### src/rtl/forprop_engine.sv
// forprop_engine: single fully-connected layer forward pass with argmax over CLASSES.
// Define FORPROP_SAT_EN to make the accumulator saturate instead of wrapping.
module forprop_engine #(
  parameter int IMG_SIZE = 256,
  parameter int CLASSES  = 10,
  parameter int DATA_W   = 8,
  parameter int ACC_W    = 24
) (
  input  logic                                  clk,
  input  logic                                  reset,
  input  logic                                  start_forprop,
  output logic                                  forprop_done,
  output logic                                  busy,
  output logic                                  rd_en,
  output logic [$clog2(IMG_SIZE)-1:0]           px_addr,
  output logic [$clog2(IMG_SIZE*CLASSES)-1:0]   w_addr,
  input  logic [DATA_W-1:0]                     px_data,
  input  logic [DATA_W-1:0]                     w_data,
  output logic [$clog2(CLASSES)-1:0]            pred_class,
  output logic [ACC_W-1:0]                      pred_score,
  output logic                                  pred_valid
);

  localparam int PX_W   = $clog2(IMG_SIZE);
  localparam int WA_W   = $clog2(IMG_SIZE*CLASSES);
  localparam int C_W    = $clog2(CLASSES);
  localparam int PROD_W = 2*DATA_W + 1;
  localparam logic [PX_W-1:0] LAST_PX = PX_W'(IMG_SIZE-1);
  localparam logic [C_W-1:0]  LAST_C  = C_W'(CLASSES-1);

  typedef enum logic [2:0] {
    IDLE  = 3'd0,
    MAC   = 3'd1,
    DRAIN = 3'd2,
    CMP   = 3'd3,
    DONE  = 3'd4
  } state_t;

  state_t state, state_next;

  logic [C_W-1:0]           c;
  logic [C_W-1:0]           best_idx;
  logic signed [ACC_W-1:0]  acc;
  logic signed [ACC_W-1:0]  best;
  logic signed [ACC_W-1:0]  acc_sum;
  logic signed [PROD_W-1:0] prod;
  logic signed [ACC_W-1:0]  prod_ext;
  logic                     mac_vld;
  logic                     last_px;
  logic                     last_c;
  logic                     take;

  assign last_px = (px_addr == LAST_PX);
  assign last_c  = (c == LAST_C);
  // Class 0 always seeds best; later classes must be strictly greater so ties keep the lower index.
  assign take    = (c == C_W'(0)) || (acc > best);

  always_ff @(posedge clk) begin
    if (reset) state <= IDLE;
    else       state <= state_next;
  end

  always_comb begin
    state_next = state;
    case (state)
      IDLE:    if (start_forprop) state_next = MAC;
               else               state_next = IDLE;
      MAC:     if (last_px) state_next = DRAIN;
               else         state_next = MAC;
      DRAIN:   state_next = CMP;
      CMP:     if (last_c) state_next = DONE;
               else        state_next = MAC;
      DONE:    state_next = IDLE;
      default: state_next = IDLE;
    endcase
  end

  // Pixel is unsigned, weight signed; the product fits exactly in PROD_W signed bits.
  always_comb begin
    prod     = $signed(PROD_W'({1'b0, px_data})) * PROD_W'($signed(w_data));
    prod_ext = ACC_W'(prod);
  end

`ifdef FORPROP_SAT_EN
  localparam logic signed [ACC_W-1:0] ACC_MAX = {1'b0, {(ACC_W-1){1'b1}}};
  localparam logic signed [ACC_W-1:0] ACC_MIN = {1'b1, {(ACC_W-1){1'b0}}};
  logic signed [ACC_W:0] sum_wide;

  // One guard bit exposes overflow; clamp to the rail in the direction of the overflow.
  always_comb begin
    sum_wide = (ACC_W+1)'(acc) + (ACC_W+1)'(prod_ext);
    if (sum_wide[ACC_W] != sum_wide[ACC_W-1]) begin
      if (sum_wide[ACC_W]) acc_sum = ACC_MIN;
      else                 acc_sum = ACC_MAX;
    end else begin
      acc_sum = sum_wide[ACC_W-1:0];
    end
  end
`else
  always_comb begin
    acc_sum = acc + prod_ext;
  end
`endif

  // Outputs are registered from the next state so none depends combinationally on inputs.
  always_ff @(posedge clk) begin
    if (reset) begin
      forprop_done <= 1'b0;
      busy         <= 1'b0;
      rd_en        <= 1'b0;
      px_addr      <= '0;
      w_addr       <= '0;
      pred_class   <= '0;
      pred_score   <= '0;
      pred_valid   <= 1'b0;
      c            <= '0;
      best_idx     <= '0;
      acc          <= '0;
      best         <= '0;
      mac_vld      <= 1'b0;
    end else begin
      busy         <= (state_next != IDLE);
      rd_en        <= (state_next == MAC);
      forprop_done <= (state == DONE);
      // Read data returns one cycle after rd_en, so the delayed strobe marks a valid product.
      mac_vld      <= rd_en;
      case (state)
        IDLE: begin
          if (start_forprop) begin
            acc        <= '0;
            c          <= '0;
            px_addr    <= '0;
            w_addr     <= '0;
            pred_valid <= 1'b0;
          end
        end
        MAC: begin
          if (mac_vld) acc <= acc_sum;
          if (!last_px) begin
            px_addr <= px_addr + PX_W'(1);
            w_addr  <= w_addr + WA_W'(1);
          end
        end
        DRAIN: begin
          if (mac_vld) acc <= acc_sum;
        end
        CMP: begin
          if (take) begin
            best     <= acc;
            best_idx <= c;
          end
          if (last_c) begin
            pred_class <= take ? c : best_idx;
            pred_score <= take ? acc : best;
            pred_valid <= 1'b1;
          end else begin
            // Weight rows are contiguous, so the next row starts right after this one.
            c       <= c + C_W'(1);
            px_addr <= '0;
            w_addr  <= w_addr + WA_W'(1);
            acc     <= '0;
          end
        end
        DONE: begin
        end
        default: begin
        end
      endcase
    end
  end

endmodule
### config.mk
export PLATFORM = ihp-sg13g2
export DESIGN_NAME = forprop_engine
export DESIGN_NICKNAME = d
export VERILOG_FILES = /design/src/rtl/forprop_engine.sv
export SDC_FILE = /design/constraint.sdc
export NUM_CORES = 1
export LEC_CHECK = 0
export BUFFER_PORTS_ARGS = -buffer_cell sg13g2_buf_1
export CORE_MARGIN = 20
export CORE_UTILIZATION = 39
export CTS_CLUSTER_SIZE = 7
export DETAILED_ROUTE_END_ITERATION = 7
export GPL_ROUTABILITY_DRIVEN = 0
export SETUP_SLACK_MARGIN = 0.1
export SLEW_MARGIN = 20
export SYNTH_ARGS = -nofsm -noshare
export SYNTH_HDL_FRONTEND = slang
export SYNTH_SLANG_ARGS = --single-unit
### constraint.sdc
create_clock -name clk -period 8.43 [get_ports clk]
set_input_delay 0.4215 -clock clk [delete_from_list [all_inputs] [get_ports clk]]
set_output_delay 0.4215 -clock clk [all_outputs]
set_load 0.02 [all_outputs]
-- Yosys cells after proc, flatten, opt, wreduce, memory -nomap -nowiden
Cells that the tools add are included.
- register bits after elaboration: 112
- output and inout bits: 52
- word-level logic and storage cells: 69
- add/sub/neg operators: 4
- multiply operators: 1
- $lt $le $gt $ge: 1
- equality and inequality tests: 12
- mux-type cells: 24
- reduce and logical (&&, ||, !) cells: 13
- operators with widths (cell ; number):
    24-bit two-way mux ; 4
    24-bit one-hot mux with 3 select lines ; 1
    12-bit two-way mux ; 3
    12-bit one-hot mux with 3 select lines ; 1
    24-bit by 17-bit adder with 24-bit output ; 1
    24-bit > comparator ; 1
    8-bit two-way mux ; 3
    8-bit one-hot mux with 3 select lines ; 1
    9-bit by 8-bit multiplier with 17-bit output ; 1
    12-bit by 1-bit adder with 12-bit output (second input constant) ; 1
    4-bit two-way mux ; 3
    3-bit one-hot mux with 4 select lines ; 1
    3-bit nonzero test ; 3
    8-bit by 1-bit adder with 8-bit output (second input constant) ; 1
    8-bit == test (second input constant) ; 1
    2-bit != test (second input constant) ; 4
    4-bit one-hot mux with 2 select lines ; 1
    4-bit AND reduction ; 2
    3-bit by 1-bit == test with 1-bit output (second input constant) ; 2
    3-bit by 2-bit == test with 1-bit output (second input constant) ; 2
    3-bit AND reduction ; 2
    4-bit by 1-bit adder with 4-bit output (second input constant) ; 1
    4-bit == test (second input constant) ; 1
    4-bit logical NOT ; 1
    11 further kinds ; 13

-- Logic depth before layout (Yosys ltp)
Gate-level depths: netlist of the first run.
- depth in word-level cells: 4
- depth in mapped cells: 23

-- Least setup slack after synthesis of the first run
Ideal clock, no wire load.
- path type: input port to flip-flop
- from: input port w_data[7]
- to: register acc[21]
- data arrival time: 3.073 ns
- data required time: 8.306 ns
- setup slack: 5.234 ns
- stages: 20
- buffers on the path: 1
- cells stage by stage: buf_2 nand2b_1 o21ai_1 xnor2_1 xor2_1 xnor2_1 xnor2_1 a221oi_1 xor2_1 a21o_1 a22oi_1 or3_1 o21ai_1 a21oi_1 or2_2 a22oi_1 mux2_1 a21o_1 a21oi_1 nor2_1
- word-level cells in the longest chain between the ends: 4
- RTL lines (element ; RTL line ; RTL):
    start, declared ; 18 ; input logic [DATA_W-1:0] w_data,
    9-bit by 8-bit multiplier with 17-bit output ; 80 ; prod = $signed(PROD_W'({1'b0, px_data})) * PROD_W'($signed(w_data));
    24-bit by 17-bit adder with 24-bit output ; 101 ; acc_sum = acc + prod_ext;
    24-bit two-way mux ; 138, 145 ;
    24-bit one-hot mux with 3 select lines ; 127 ; case (state)
    end signal, assigned ; 138 ; if (mac_vld) acc <= acc_sum;
    end signal, assigned ; 145 ; if (mac_vld) acc <= acc_sum;
    end, declared ; 43 ; logic signed [ACC_W-1:0] acc;
Every way passes these cells. The select of a mux whose other input is x is not followed.
A chain may end at the register's enable or synchronous reset.

-- Final worst setup path of the first run
- from: input port w_data[4]
- to: register acc[23]
The elaborated chain is that of the path after synthesis.

==> results of run 1 <==
==> state kept, by name (all words and copies together), names as in the netlist <==
signal        count
mac_vld           1
rd_en             1
px_addr           8
forprop_done      1
best             24
w_addr           12
busy              1
best_idx          4
pred_class        4
acc              24
state             3
pred_score       24
c                 4
pred_valid        1
==> path summary, 6_finish.rpt <==
kind,endpoint,from,cells after the start,slack (ns)
setup reg to reg,acc[23],acc[2],18,5.00
setup / recovery,acc[23],w_data[4],22,4.65
hold / removal,mac_vld,rd_en,1,0.28
hold reg to reg,mac_vld,rd_en,1,0.28
==> area by class of cell <==
class	instances	share of cell area
multi-input cells	1126	0.567
flip-flops and latches	112	0.278
repair buffers	168	0.0617
tie cells	112	0.0411
clock buffers	17	0.0379
inverters	50	0.0141
==> per-layer routing <==
metal   share of wire  vias to the layer above
Metal1              -                     5057
Metal2           0.52                     4241
Metal3           0.45                      178
Metal4          0.025                        3
Metal5        0.00057                        -
==> power groups by stage <==
| stage | clock network (uW) | registers (uW) | logic (uW) |
|---|---|---|---|
| 2_1_floorplan | 0 | 753 | 522 |
| 3_3_place_gp | 0 | 767 | 602 |
| 3_5_place_dp | 0 | 767 | 614 |
| 4_1_cts | 444 | 761 | 617 |
| 5_1_grt | 462 | 763 | 688 |
| 6_report | 434 | 761 | 621 |
==> cells in the mapped netlist, drive strengths merged <==
library cell	instances
nand2	192
nor2	180
buf	123
a21oi	118
xnor2	116
dfrbpq	112
o21ai	80
nor3	56
a22oi	55
inv	50
xor2	46
nand2b	34
mux2	29
nand3	29
and2	28
nor2b	27
nand4	26
a21o	25
or2	22
a221oi	17
nor4	13
and3	11
nand3b	7
and4	6
or3	5
or4	4
tiehi	1
==> kinds of logic after synthesis <==
group,after synthesis,share of synthesized area
compound gates,295,0.164
xor+xnor,162,0.130
buf+inv,173,0.0770
flops,112,0.303
mux,29,0.0291
other cells,1,0.000401
simple gates,640,0.296
==> critical path: cells and delay by family <==
family	cells	cell delay, ns
and+or+nand+nor	3	0.41
xor gates and xnor gates	6	1.04
muxes	1	0.19
buffers and inverters	3	0.53
AOI/OAI and AO/OA	9	1.33
==> cell usage in the layout, fill, tap and decap left out <==
master,Yosys,routed
a21o_1,25,25
a21oi_1,116,116
a21oi_2,2,2
a221oi_1,17,17
a22oi_1,55,55
and2_1,28,28
and3_1,11,11
and4_1,6,6
buf_1,90,168
buf_16,1,16
buf_8,5,1
dfrbpq_1,112,112
inv_1,49,49
inv_4,1,1
mux2_1,29,29
nand2_1,188,188
nand2_2,4,4
nand2b_1,34,34
nand3_1,29,29
nand3b_1,7,7
nand4_1,26,26
nor2_1,180,180
nor2b_1,27,27
nor3_1,55,55
nor3_2,1,1
nor4_1,13,13
o21ai_1,80,80
or2_1,21,21
or2_2,1,1
or3_1,5,5
or4_1,4,4
tiehi,1,112
xnor2_1,116,116
xor2_1,46,46
==> stage by stage <==
step	utilization	setup WS (ns)	instances
finish	0.434	4.65	1585
global route	0.434	4.28	1585
global placement	0.418	4.44	1568
floorplan	-	5.23	1523
CTS	0.434	4.68	1585
detailed placement	0.418	4.40	1568
==> impl_results.md, run 1 <==
- Synth top area share: 0.303
- CP Data Arrival Time: 3.94 ns
- Clock sinks: 112
- # Post-CTS Setup Buffers: 0
- Rel. slew slack: 0.816
- GRT overflow: 0
- Core area: 0.0455 mm^2
- CTS buffer count: 17
- Main area contributors after synthesis: dfrbpq_1 30%, xnor2_1 9.3%, nand2_1 7.5%
- Cell area power density: 91.9 mW/mm^2
- MaxCap Viol Count: 0
- I/O Pins: 71
- Crit Path Max Fanout: 7
- First-pass GRT wire length: 56.9 mm
- Failing checks: fanout limit
- Type of the tightest min-delay check: reg -> reg
- Tot GR Track Use: 0.0714
- Post-synthesis sequential area ratio: 0.303
- DP HPWL: 28.3 mm
- Leakage: 1.67 uW
- Yosys warnings: 1
- Tmin final: 3.78 ns
- RSZ-0062 raised after global routing: false
- Pin count of the biggest net entering global routing: 17
- Metal4 WL post-DR: 868 um
- Metal2 wire length: 18.3 mm
- Later-pin clock latency in the skew report: 0.31 ns
- Post-route ant nets: 0
- #FFs+latches synth: 112
- P_sw: 528 uW
- Mean Syn Cell Area: 12.8 um^2
- Post-Syn Instances: 1,412
- TritonRoute pass-1 iters: 5
- First DRT Iteration DRCs: 459
- Part of the power in registers: 0.419
- N_taps: 0
- Outcome: finished with violations
- Unique masters post-synth: 36
- Worst Setup Start Kind: primary input
- Crit Path Class: in -> reg
- Vias: 9,479
- CTS tree: built
- DIE AREA: 0.0652 mm^2
- Ant. Diodes: 0
- CP max-delay cell: a221oi_1
- CTS clk-pin slew, worst paths: 0.03 ns
- Fin crit share: 0.448
- Final slew viol count: 0
- CTS Buffer Depth: 2
- DIE HEIGHT: 255 um
- Worst-path cell chain: buf_1 > buf_1 > buf_1 > nand2_1 > xor2_1 > xnor2_1 > xor2_1 > xnor2_1 > xnor2_1 > a221oi_1 > xor2_1 > a21o_1 > a22oi_1 > or3_1 > o21ai_1 > a21oi_1 > or2_2 > a22oi_1 > o21ai_1 > a21oi_1 > mux2_1 > a21oi_2
- Sequential Area: 0.00549 mm^2
- Width of the die: 255 um
- Max-fanout violation count: 1
- Share of layout cells above drive strength 1: 0.0164
- Detail Route Metal3 WL: 15.9 mm
- Root Driver: buf_8
- Cell accounting for the most synthesized area: dfrbpq_1
- Worst ir drop on vdd: 0.00623 V
- Fmax: 265 MHz
- IO buf count: 70
- Fill count: 2,916
- Final Skew: 0.0173 ns
- # H-tree levels: 4
- Slew @ Worst Pin: 0.460 ns
- Area of the multi-input gates: 0.0112 mm^2
- Fin. Hold Viols: 0
- P_int: 1290 uW
- Combinational Power Share: 0.342
- Rows: 56
- Initial antenna violation count: 0
- CTS resizes: 0
- Routed WL: 35.1 mm
- CP peak stage delay: 0.30 ns
- Area Overhead vs Synth: 9.16%
- Starting Density: 0.398
- Clock network fraction of design power: 0.239
- GR Layer Usage Metal3: 0.117
- GRT Metal4 Usage: 0
- Hold_buf cts: 0
- Via density: 5.98
- Synthesized cell area: 0.0181 mm^2
- Final Power: 1820 uW
- Metal2 Usage GRT: 0.174
- Worst endpoint required time: 8.60 ns
- DR WL/cell: 22.2 um
- Drt drc: 0
- Worst Setup End Kind: flip-flop
- Design Area, Final: 0.0198 mm^2
- Switching share of total power: 0.291
- WHS: 0.279 ns
- Vias in the first global route: 9,359
- Post-layout nets: 1,606
- Final Setup Violations: 0
- Setup TNS: 0 ns
- GR peak layer: Metal2
- Post-placement cell area: 0.0190 mm^2
No activity file was read; power rests on OpenSTA's default activity.
==> run 2, diff against run 1 <==
- clock period: 8.43 -> 3.9 ns (I/O delays scaled with it)
==> run 2 against run 1 <==
  * The run still ends with fanout limit unresolved
  * Sequential share of layout area decreased by 0.074 points
  * Highest routed layer is now Metal4
  * Worst setup slack worse by 4.1 ns
  * First-iteration DRC count down 25%
  * Sequential power increased by 120%
  * Final cell count is 0.44% higher
  * Die area is the same
  * Register-to-register slack got worse by 4.4 ns
  * Cell area is 0.27% higher
  * Via count up 0.50%
  * Utilization grew 0.12 points
  * Critical path type unchanged
  * Combinational power increased by 110%
==> impl_results.md, run 2 (synthesized netlist as in run 1, its figures left out) <==
- Worst-path cell chain: buf_1 > buf_1 > nand2_1 > and2_1 > o21ai_1 > xor2_1 > xnor2_1 > xnor2_1 > xnor2_1 > xnor2_1 > xnor2_1 > nor3_1 > a221oi_1 > o21ai_1 > a21oi_1 > or2_2 > a22oi_1 > o21ai_1 > a21oi_1 > mux2_1 > a21oi_2 (was buf_1 > buf_1 > buf_1 > nand2_1 > xor2_1 > xnor2_1 > xor2_1 > xnor2_1 > xnor2_1 > a221oi_1 > xor2_1 > a21o_1 > a22oi_1 > or3_1 > o21ai_1 > a21oi_1 > or2_2 > a22oi_1 > o21ai_1 > a21oi_1 > mux2_1 > a21oi_2)
- Placed cells: 1,575 (was 1,568)
- Top Family by Delay on Critical Path: compound AO/OA/AOI/OAI gates (unchanged)
- Outcome: finished with violations (unchanged)
- Leakage: 1.67 uW (about the same)
- Most frequent cells in the layout: 188 x nand2_1, 180 x nor2_1, 174 x buf_1 (was 188 x nand2_1, 180 x nor2_1, 168 x buf_1)
- # Post-CTS Setup Buffers: 0 (unchanged)
- Fin crit share: 0.851
- Hold path depth: 3 (was 1)
- Pin count of the biggest net entering global routing: 17 (unchanged)
- Worst ir drop on vdd: 0.00233 V (was 0.00623 V)
- Clock network fraction of design power: 0.240 (was 0.239)
- CTS tree: built (unchanged)
- PnR worst setup slack: 0.583 ns (was 4.65 ns)
- CTS clk-pin slew, worst paths: 0.03 ns (about the same)
- CTS Buffer Depth: 2 (unchanged)
- Vias in the first global route: 9,369 (was 9,359)
- Final Setup Violations: 0 (unchanged)
- Root Driver: buf_8 (unchanged)
- Worst Setup End Kind: flip-flop (unchanged)
- Final Skew: 0.0209 ns (was 0.0173 ns)
- Cell area power density: 197 mW/mm^2 (was 91.9 mW/mm^2)
- MaxCap Viol Count: 0 (unchanged)
- Switching share of total power: 0.288 (was 0.291)
- Top cell by count, worst path: xnor2_1
- Area Overhead vs Synth: 9.45% (was 9.16%)
- CP max-delay cell: o21ai_1 (was a221oi_1)
- GRT overflow: 0 (unchanged)
- Worst Path Buf+Inv: 2 (was 3)
- Setup TNS: 0 ns (unchanged)
- Final slew viol count: 0 (unchanged)
- Failing checks: fanout limit (unchanged)
- Post-route ant nets: 0 (unchanged)
- Part of the power in registers: 0.420 (was 0.419)
- Type of the tightest min-delay check: in -> reg (was reg -> reg)
- Share of layout cells above drive strength 1: 0.0170 (was 0.0164)
- DIE AREA: 0.0652 mm^2 (unchanged)
- P_sw: 1120 uW (was 528 uW)
- # H-tree levels: 4 (unchanged)
- Commonest non-fill, non-tap cell in the layout: nand2_1 (unchanged)
- Rows: 56 (unchanged)
- Vias: 9,526 (was 9,479)
- Fill count: 2,921 (was 2,916)
- Rel. slew slack: 0.811 (was 0.816)
- Post-layout nets: 1,613 (was 1,606)
- Final Power: 3910 uW (was 1820 uW)
- Width of the die: 255 um (unchanged)
- Post-Layout Cell Count: 1,592 (was 1,585)
- Crit Path Max Fanout: 8 (was 7)
- N_taps: 0 (unchanged)
- Worst Setup Start Kind: primary input (unchanged)
- RSZ-0062 raised after global routing: false (unchanged)
- Starting Density: 0.398 (unchanged)
- Fin. Hold Viols: 0 (unchanged)
- Clock sinks: 112 (unchanged)
- Via density: 5.98 (about the same)
- I/O Pins: 71 (unchanged)
- R2R cell count: 18 (unchanged)
- First DRT Iteration DRCs: 344 (was 459)
- Initial antenna violation count: 0 (unchanged)
- CTS resizes: 0 (unchanged)
- Worst endpoint required time: 4.08 ns (was 8.60 ns)
- TritonRoute pass-1 iters: 4 (was 5)
- IO buf count: 70 (unchanged)
- R2r setup slk: 0.63 ns (was 5.00 ns)
- Fmax: 301 MHz
- Hold_buf cts: 0 (unchanged)
- P_int: 2780 uW (was 1290 uW)
- DP HPWL: 28.4 mm (was 28.3 mm)
- Slew @ Worst Pin: 0.473 ns (was 0.460 ns)
- Max-fanout violation count: 1 (unchanged)
- Drt drc: 0 (unchanged)
- Top flop regs: acc (24), best (24), pred_score (24) (unchanged)
- Core area: 0.0455 mm^2 (unchanged)
- CTS buffer count: 17 (unchanged)
- First-pass GRT wire length: 56.3 mm (was 56.9 mm)
- CP peak stage delay: 0.25 ns (was 0.30 ns)
- WHS: 0.172 ns (was 0.279 ns)
- Ant. Diodes: 0 (unchanged)
- Combinational Power Share: 0.341 (was 0.342)
- Tot GR Track Use: 0.0706 (was 0.0714)
- Later-pin clock latency in the skew report: 0.31 ns (about the same)
- DR WL/cell: 21.8 um (was 22.2 um)
- DIE HEIGHT: 255 um (unchanged)
- Worst slack, placed: 0.312 ns (was 4.40 ns)
- Tmin final: 3.32 ns
- Crit Path Class: in -> reg (unchanged)
- Routed WL: 34.7 mm (was 35.1 mm)
- CP Data Arrival Time: 3.49 ns (was 3.94 ns)
- CP Depth: 21 (was 22)
run 2: cell count changes in the layout (fill, tap and decap cells not counted), sizes merged:
cell  previous run  this run
buf            185       192
run 2: routing by layer:
layer | global-route usage | part of all wire | wire length [um] | vias up
Metal1 | - | - | - | 5079
Metal2 | 0.170 | 0.51 | 17800 | 4271
Metal3 | 0.117 | 0.46 | 15900 | 176
Metal4 | 0.000868 | 0.029 | 1010 | 0
Metal5 | 0 | 0 | 0 | -
run 2: worst register-to-register path, stage delays in order (launching register included):
cell,delay [ns]
dfrbpq_1,0.28
nor4_1,0.10
a221oi_1,0.17
o21ai_1,0.07
a221oi_1,0.34
nor4_1,0.14
nor4_1,0.32
a21oi_2,0.18
o21ai_1,0.19
a21oi_1,0.12
a221oi_1,0.21
o21ai_1,0.16
a221oi_1,0.13
or2_2,0.15
a22oi_1,0.13
and3_1,0.13
a21oi_1,0.08
mux2_1,0.19
a21oi_2,0.06
run 2: layout make-up:
class                   count  area, um^2  area share
inverters                  50         278      0.0140
flip-flops and latches    112        5490       0.277
clock buffers              17         749      0.0378
multi-input cells        1126       11200       0.566
repair buffers            175        1270      0.0642
tie cells                 112         813      0.0410
run 2: worst paths after layout:
kind | from | to
setup / recovery | w_data[5] | acc[23]
setup reg to reg | acc[2] | acc[23]
hold / removal | start_forprop | busy
hold reg to reg | rd_en | mac_vld
run 2: power by group through the flow:
stage	Sequential, uW	Combinational (uW)	Clock [uW]
6_report	1640	1330	937
5_1_grt	1640	1490	1000
4_1_cts	1640	1330	960
3_5_place_dp	1650	1320	0
3_3_place_gp	1650	1300	0
2_1_floorplan	1630	1130	0
run 2: stage by stage:
step	cell area, um^2	utilization
after detailed placement	19100	0.419
after floorplan	18900	-
after global placement	19100	0.419
after global routing	19800	0.435
final	19800	0.435
after CTS	19800	0.435
==> run 3, diff against run 2 <==
- CTS_BUF_LIST: default -> sg13g2_buf_16
==> run 3 against run 2 <==
  * The flow still finishes with violations (fanout limit)
  * Via count about the same
  * Critical endpoint unchanged
  * Sequential power barely moved
  * Total power up 0.52%
  * Final cell count unchanged
  * Clock-buffer cell count unchanged
  * Hold slack improved by 0.082 ns
  * Global-route usage about the same
  * Die area did not move
  * First-iteration DRC count up 3.5%
  * Critical path type unchanged
  * Register-to-register slack hardly changed
  * Clock skew hardly changed
==> impl_results.md, run 3 (synthesized netlist as in run 1, its figures left out) <==
- Outcome: finished with violations (unchanged)
- Failing checks: fanout limit (unchanged)
- Vias: 9,518 (was 9,526)
- CP max-delay cell: o21ai_1 (unchanged)
- Tot GR Track Use: 0.0705 (was 0.0706)
- Clock sinks: 112 (unchanged)
- Post-Layout Cell Count: 1,592 (unchanged)
- Fin. Hold Viols: 0 (unchanged)
- CTS clk-pin slew, worst paths: 0.03 ns (about the same)
- DR WL/cell: 21.8 um (about the same)
- Post-layout nets: 1,613 (unchanged)
- Most frequent cells in the layout: 188 x nand2_1, 180 x nor2_1, 174 x buf_1 (unchanged)
- Metal4 WL post-DR: 834 um (was 1.01 mm)
- Final Skew: 0.0210 ns (was 0.0209 ns)
- Crit Path Max Fanout: 8 (unchanged)
- Tmin final: 3.39 ns (was 3.32 ns)
- Commonest non-fill, non-tap cell in the layout: nand2_1 (unchanged)
- First-pass GRT wire length: 56.3 mm (about the same)
- Fmax: 295 MHz (was 301 MHz)
- Core area: 0.0455 mm^2 (unchanged)
- Root Driver: buf_16 (was buf_8)
- N_taps: 0 (unchanged)
- Leakage: 1.67 uW (about the same)
- Crit Path Class: in -> reg (unchanged)
- Fin crit share: 0.869 (was 0.851)
- Worst Setup Start Kind: primary input (unchanged)
- Routed WL: 34.7 mm (about the same)
- DP HPWL: 28.4 mm (unchanged)
- Fill count: 2,920 (was 2,921)
- P_int: 2800 uW (was 2780 uW)
- Switching share of total power: 0.287 (was 0.288)
- DIE AREA: 0.0652 mm^2 (unchanged)
- Combinational Power Share: 0.340 (was 0.341)
- CTS buffer count: 17 (unchanged)
- Clock network fraction of design power: 0.242 (was 0.240)
- Cell area power density: 198 mW/mm^2 (was 197 mW/mm^2)
- Share of layout cells above drive strength 1: 0.0170 (unchanged)
- Worst endpoint required time: 4.00 ns (was 4.08 ns)
- RSZ-0062 raised after global routing: false (unchanged)
- Via density: 5.98 (about the same)
- CTS tree: built (unchanged)
- Metal2 wire length: 18.0 mm (was 17.8 mm)
- Detail Route Metal3 WL: 15.9 mm (about the same)
- CP Data Arrival Time: 3.49 ns (about the same)
- Top flop regs: acc (24), best (24), pred_score (24) (unchanged)
- First DRT Iteration DRCs: 356 (was 344)
- Final Setup Violations: 0 (unchanged)
- Setup TNS: 0 ns (unchanged)
- P_sw: 1130 uW (was 1120 uW)
- Drt drc: 0 (unchanged)
- GRT overflow: 0 (unchanged)
- # H-tree levels: 4 (unchanged)
- Worst Setup End Kind: flip-flop (unchanged)
- Max-fanout violation count: 1 (unchanged)
- Part of the power in registers: 0.418 (was 0.420)
- Starting Density: 0.398 (unchanged)
- Top sig layer: Metal4 (unchanged)
- Hold_buf cts: 0 (unchanged)
- Vias in the first global route: 9,367 (was 9,369)
- Post-route ant nets: 0 (unchanged)
- Initial antenna violation count: 0 (unchanged)
- Slew @ Worst Pin: 0.479 ns (was 0.473 ns)
- Final slew viol count: 0 (unchanged)
- IO buf count: 70 (unchanged)
- CP peak stage delay: 0.25 ns (about the same)
- TritonRoute pass-1 iters: 4 (unchanged)
- Ant. Diodes: 0 (unchanged)
- # Post-CTS Setup Buffers: 0 (unchanged)
- Later-pin clock latency in the skew report: 0.23 ns (was 0.31 ns)
- MaxCap Viol Count: 0 (unchanged)
- I/O Pins: 71 (unchanged)
- Pin count of the biggest net entering global routing: 17 (unchanged)
- Top cell by count, worst path: xnor2_1 (unchanged)
- Rows: 56 (unchanged)
- CTS Buffer Depth: 2 (unchanged)
- Type of the tightest min-delay check: in -> reg (unchanged)
- Rel. slew slack: 0.809 (was 0.811)
- CTS resizes: 0 (unchanged)
- Worst-path cell chain: buf_1 > buf_1 > nand2_1 > and2_1 > o21ai_1 > xor2_1 > xnor2_1 > xnor2_1 > xnor2_1 > xnor2_1 > xnor2_1 > nor3_1 > a221oi_1 > o21ai_1 > a21oi_1 > or2_2 > a22oi_1 > o21ai_1 > a21oi_1 > mux2_1 > a21oi_2 (unchanged)
- Placed cells: 1,575 (unchanged)
- Width of the die: 255 um (unchanged)
- Area Overhead vs Synth: 9.57% (was 9.45%)
- DIE HEIGHT: 255 um (unchanged)
- Worst ir drop on vdd: 0.00232 V (was 0.00233 V)
==> run 3: area by class of cell <==
type                    count  area, um^2  share of cell area
flip-flops and latches    112        5490               0.277
repair buffers            175        1270              0.0641
inverters                  50         278              0.0140
tie cells                 112         813              0.0410
multi-input cells        1126       11200               0.565
clock buffers              17         771              0.0389
==> run 3: layer usage <==
| layer | global-route usage | up-vias |
|---|---|---|
| Metal1 | - | 5082 |
| Metal4 | 0.000868 | 0 |
| Metal2 | 0.170 | 4277 |
| Metal5 | 0 | - |
| Metal3 | 0.117 | 159 |
==> run 3: worst paths after layout <==
kind,cells after the start,start,slack [ns],to
worst max-delay path,21,w_data[5],0.51,acc[23]
worst min register to register,1,rd_en,0.27,mac_vld
worst min-delay path,3,start_forprop,0.25,busy
worst max register to register,18,acc[2],0.64,acc[23]
==> run 3: critical path, delay by kind of cell <==
family	cells	cell delay, ns
simple gates	4	0.53
mux	1	0.19
compound gates	8	1.14
xor+xnor	6	1.13
buf+inv	2	0.31
==> run 3: metrics by stage <==
step | cell area, um^2 | hold slack [ns] | utilization | setup slack, ns | power (uW)
global placement | 19100 | 0.261 | 0.419 | 0.345 | 2960
CTS | 19800 | 0.200 | 0.436 | 0.558 | 3940
finish | 19800 | 0.254 | 0.436 | 0.509 | 3930
detailed placement | 19100 | 0.264 | 0.419 | 0.312 | 2980
global route | 19800 | 0.233 | 0.436 | 0.123 | 4150
floorplan | 18900 | 0.277 | - | 0.930 | 2760
==> run 3: power groups by stage <==
stage               registers (uW)  logic (uW)  clock network, uW
detailed placement            1650        1320                  0
global route                  1640        1490               1020
global placement              1650        1300                  0
floorplan                     1630        1130                  0
CTS                           1640        1330                975
finish                        1640        1340                952
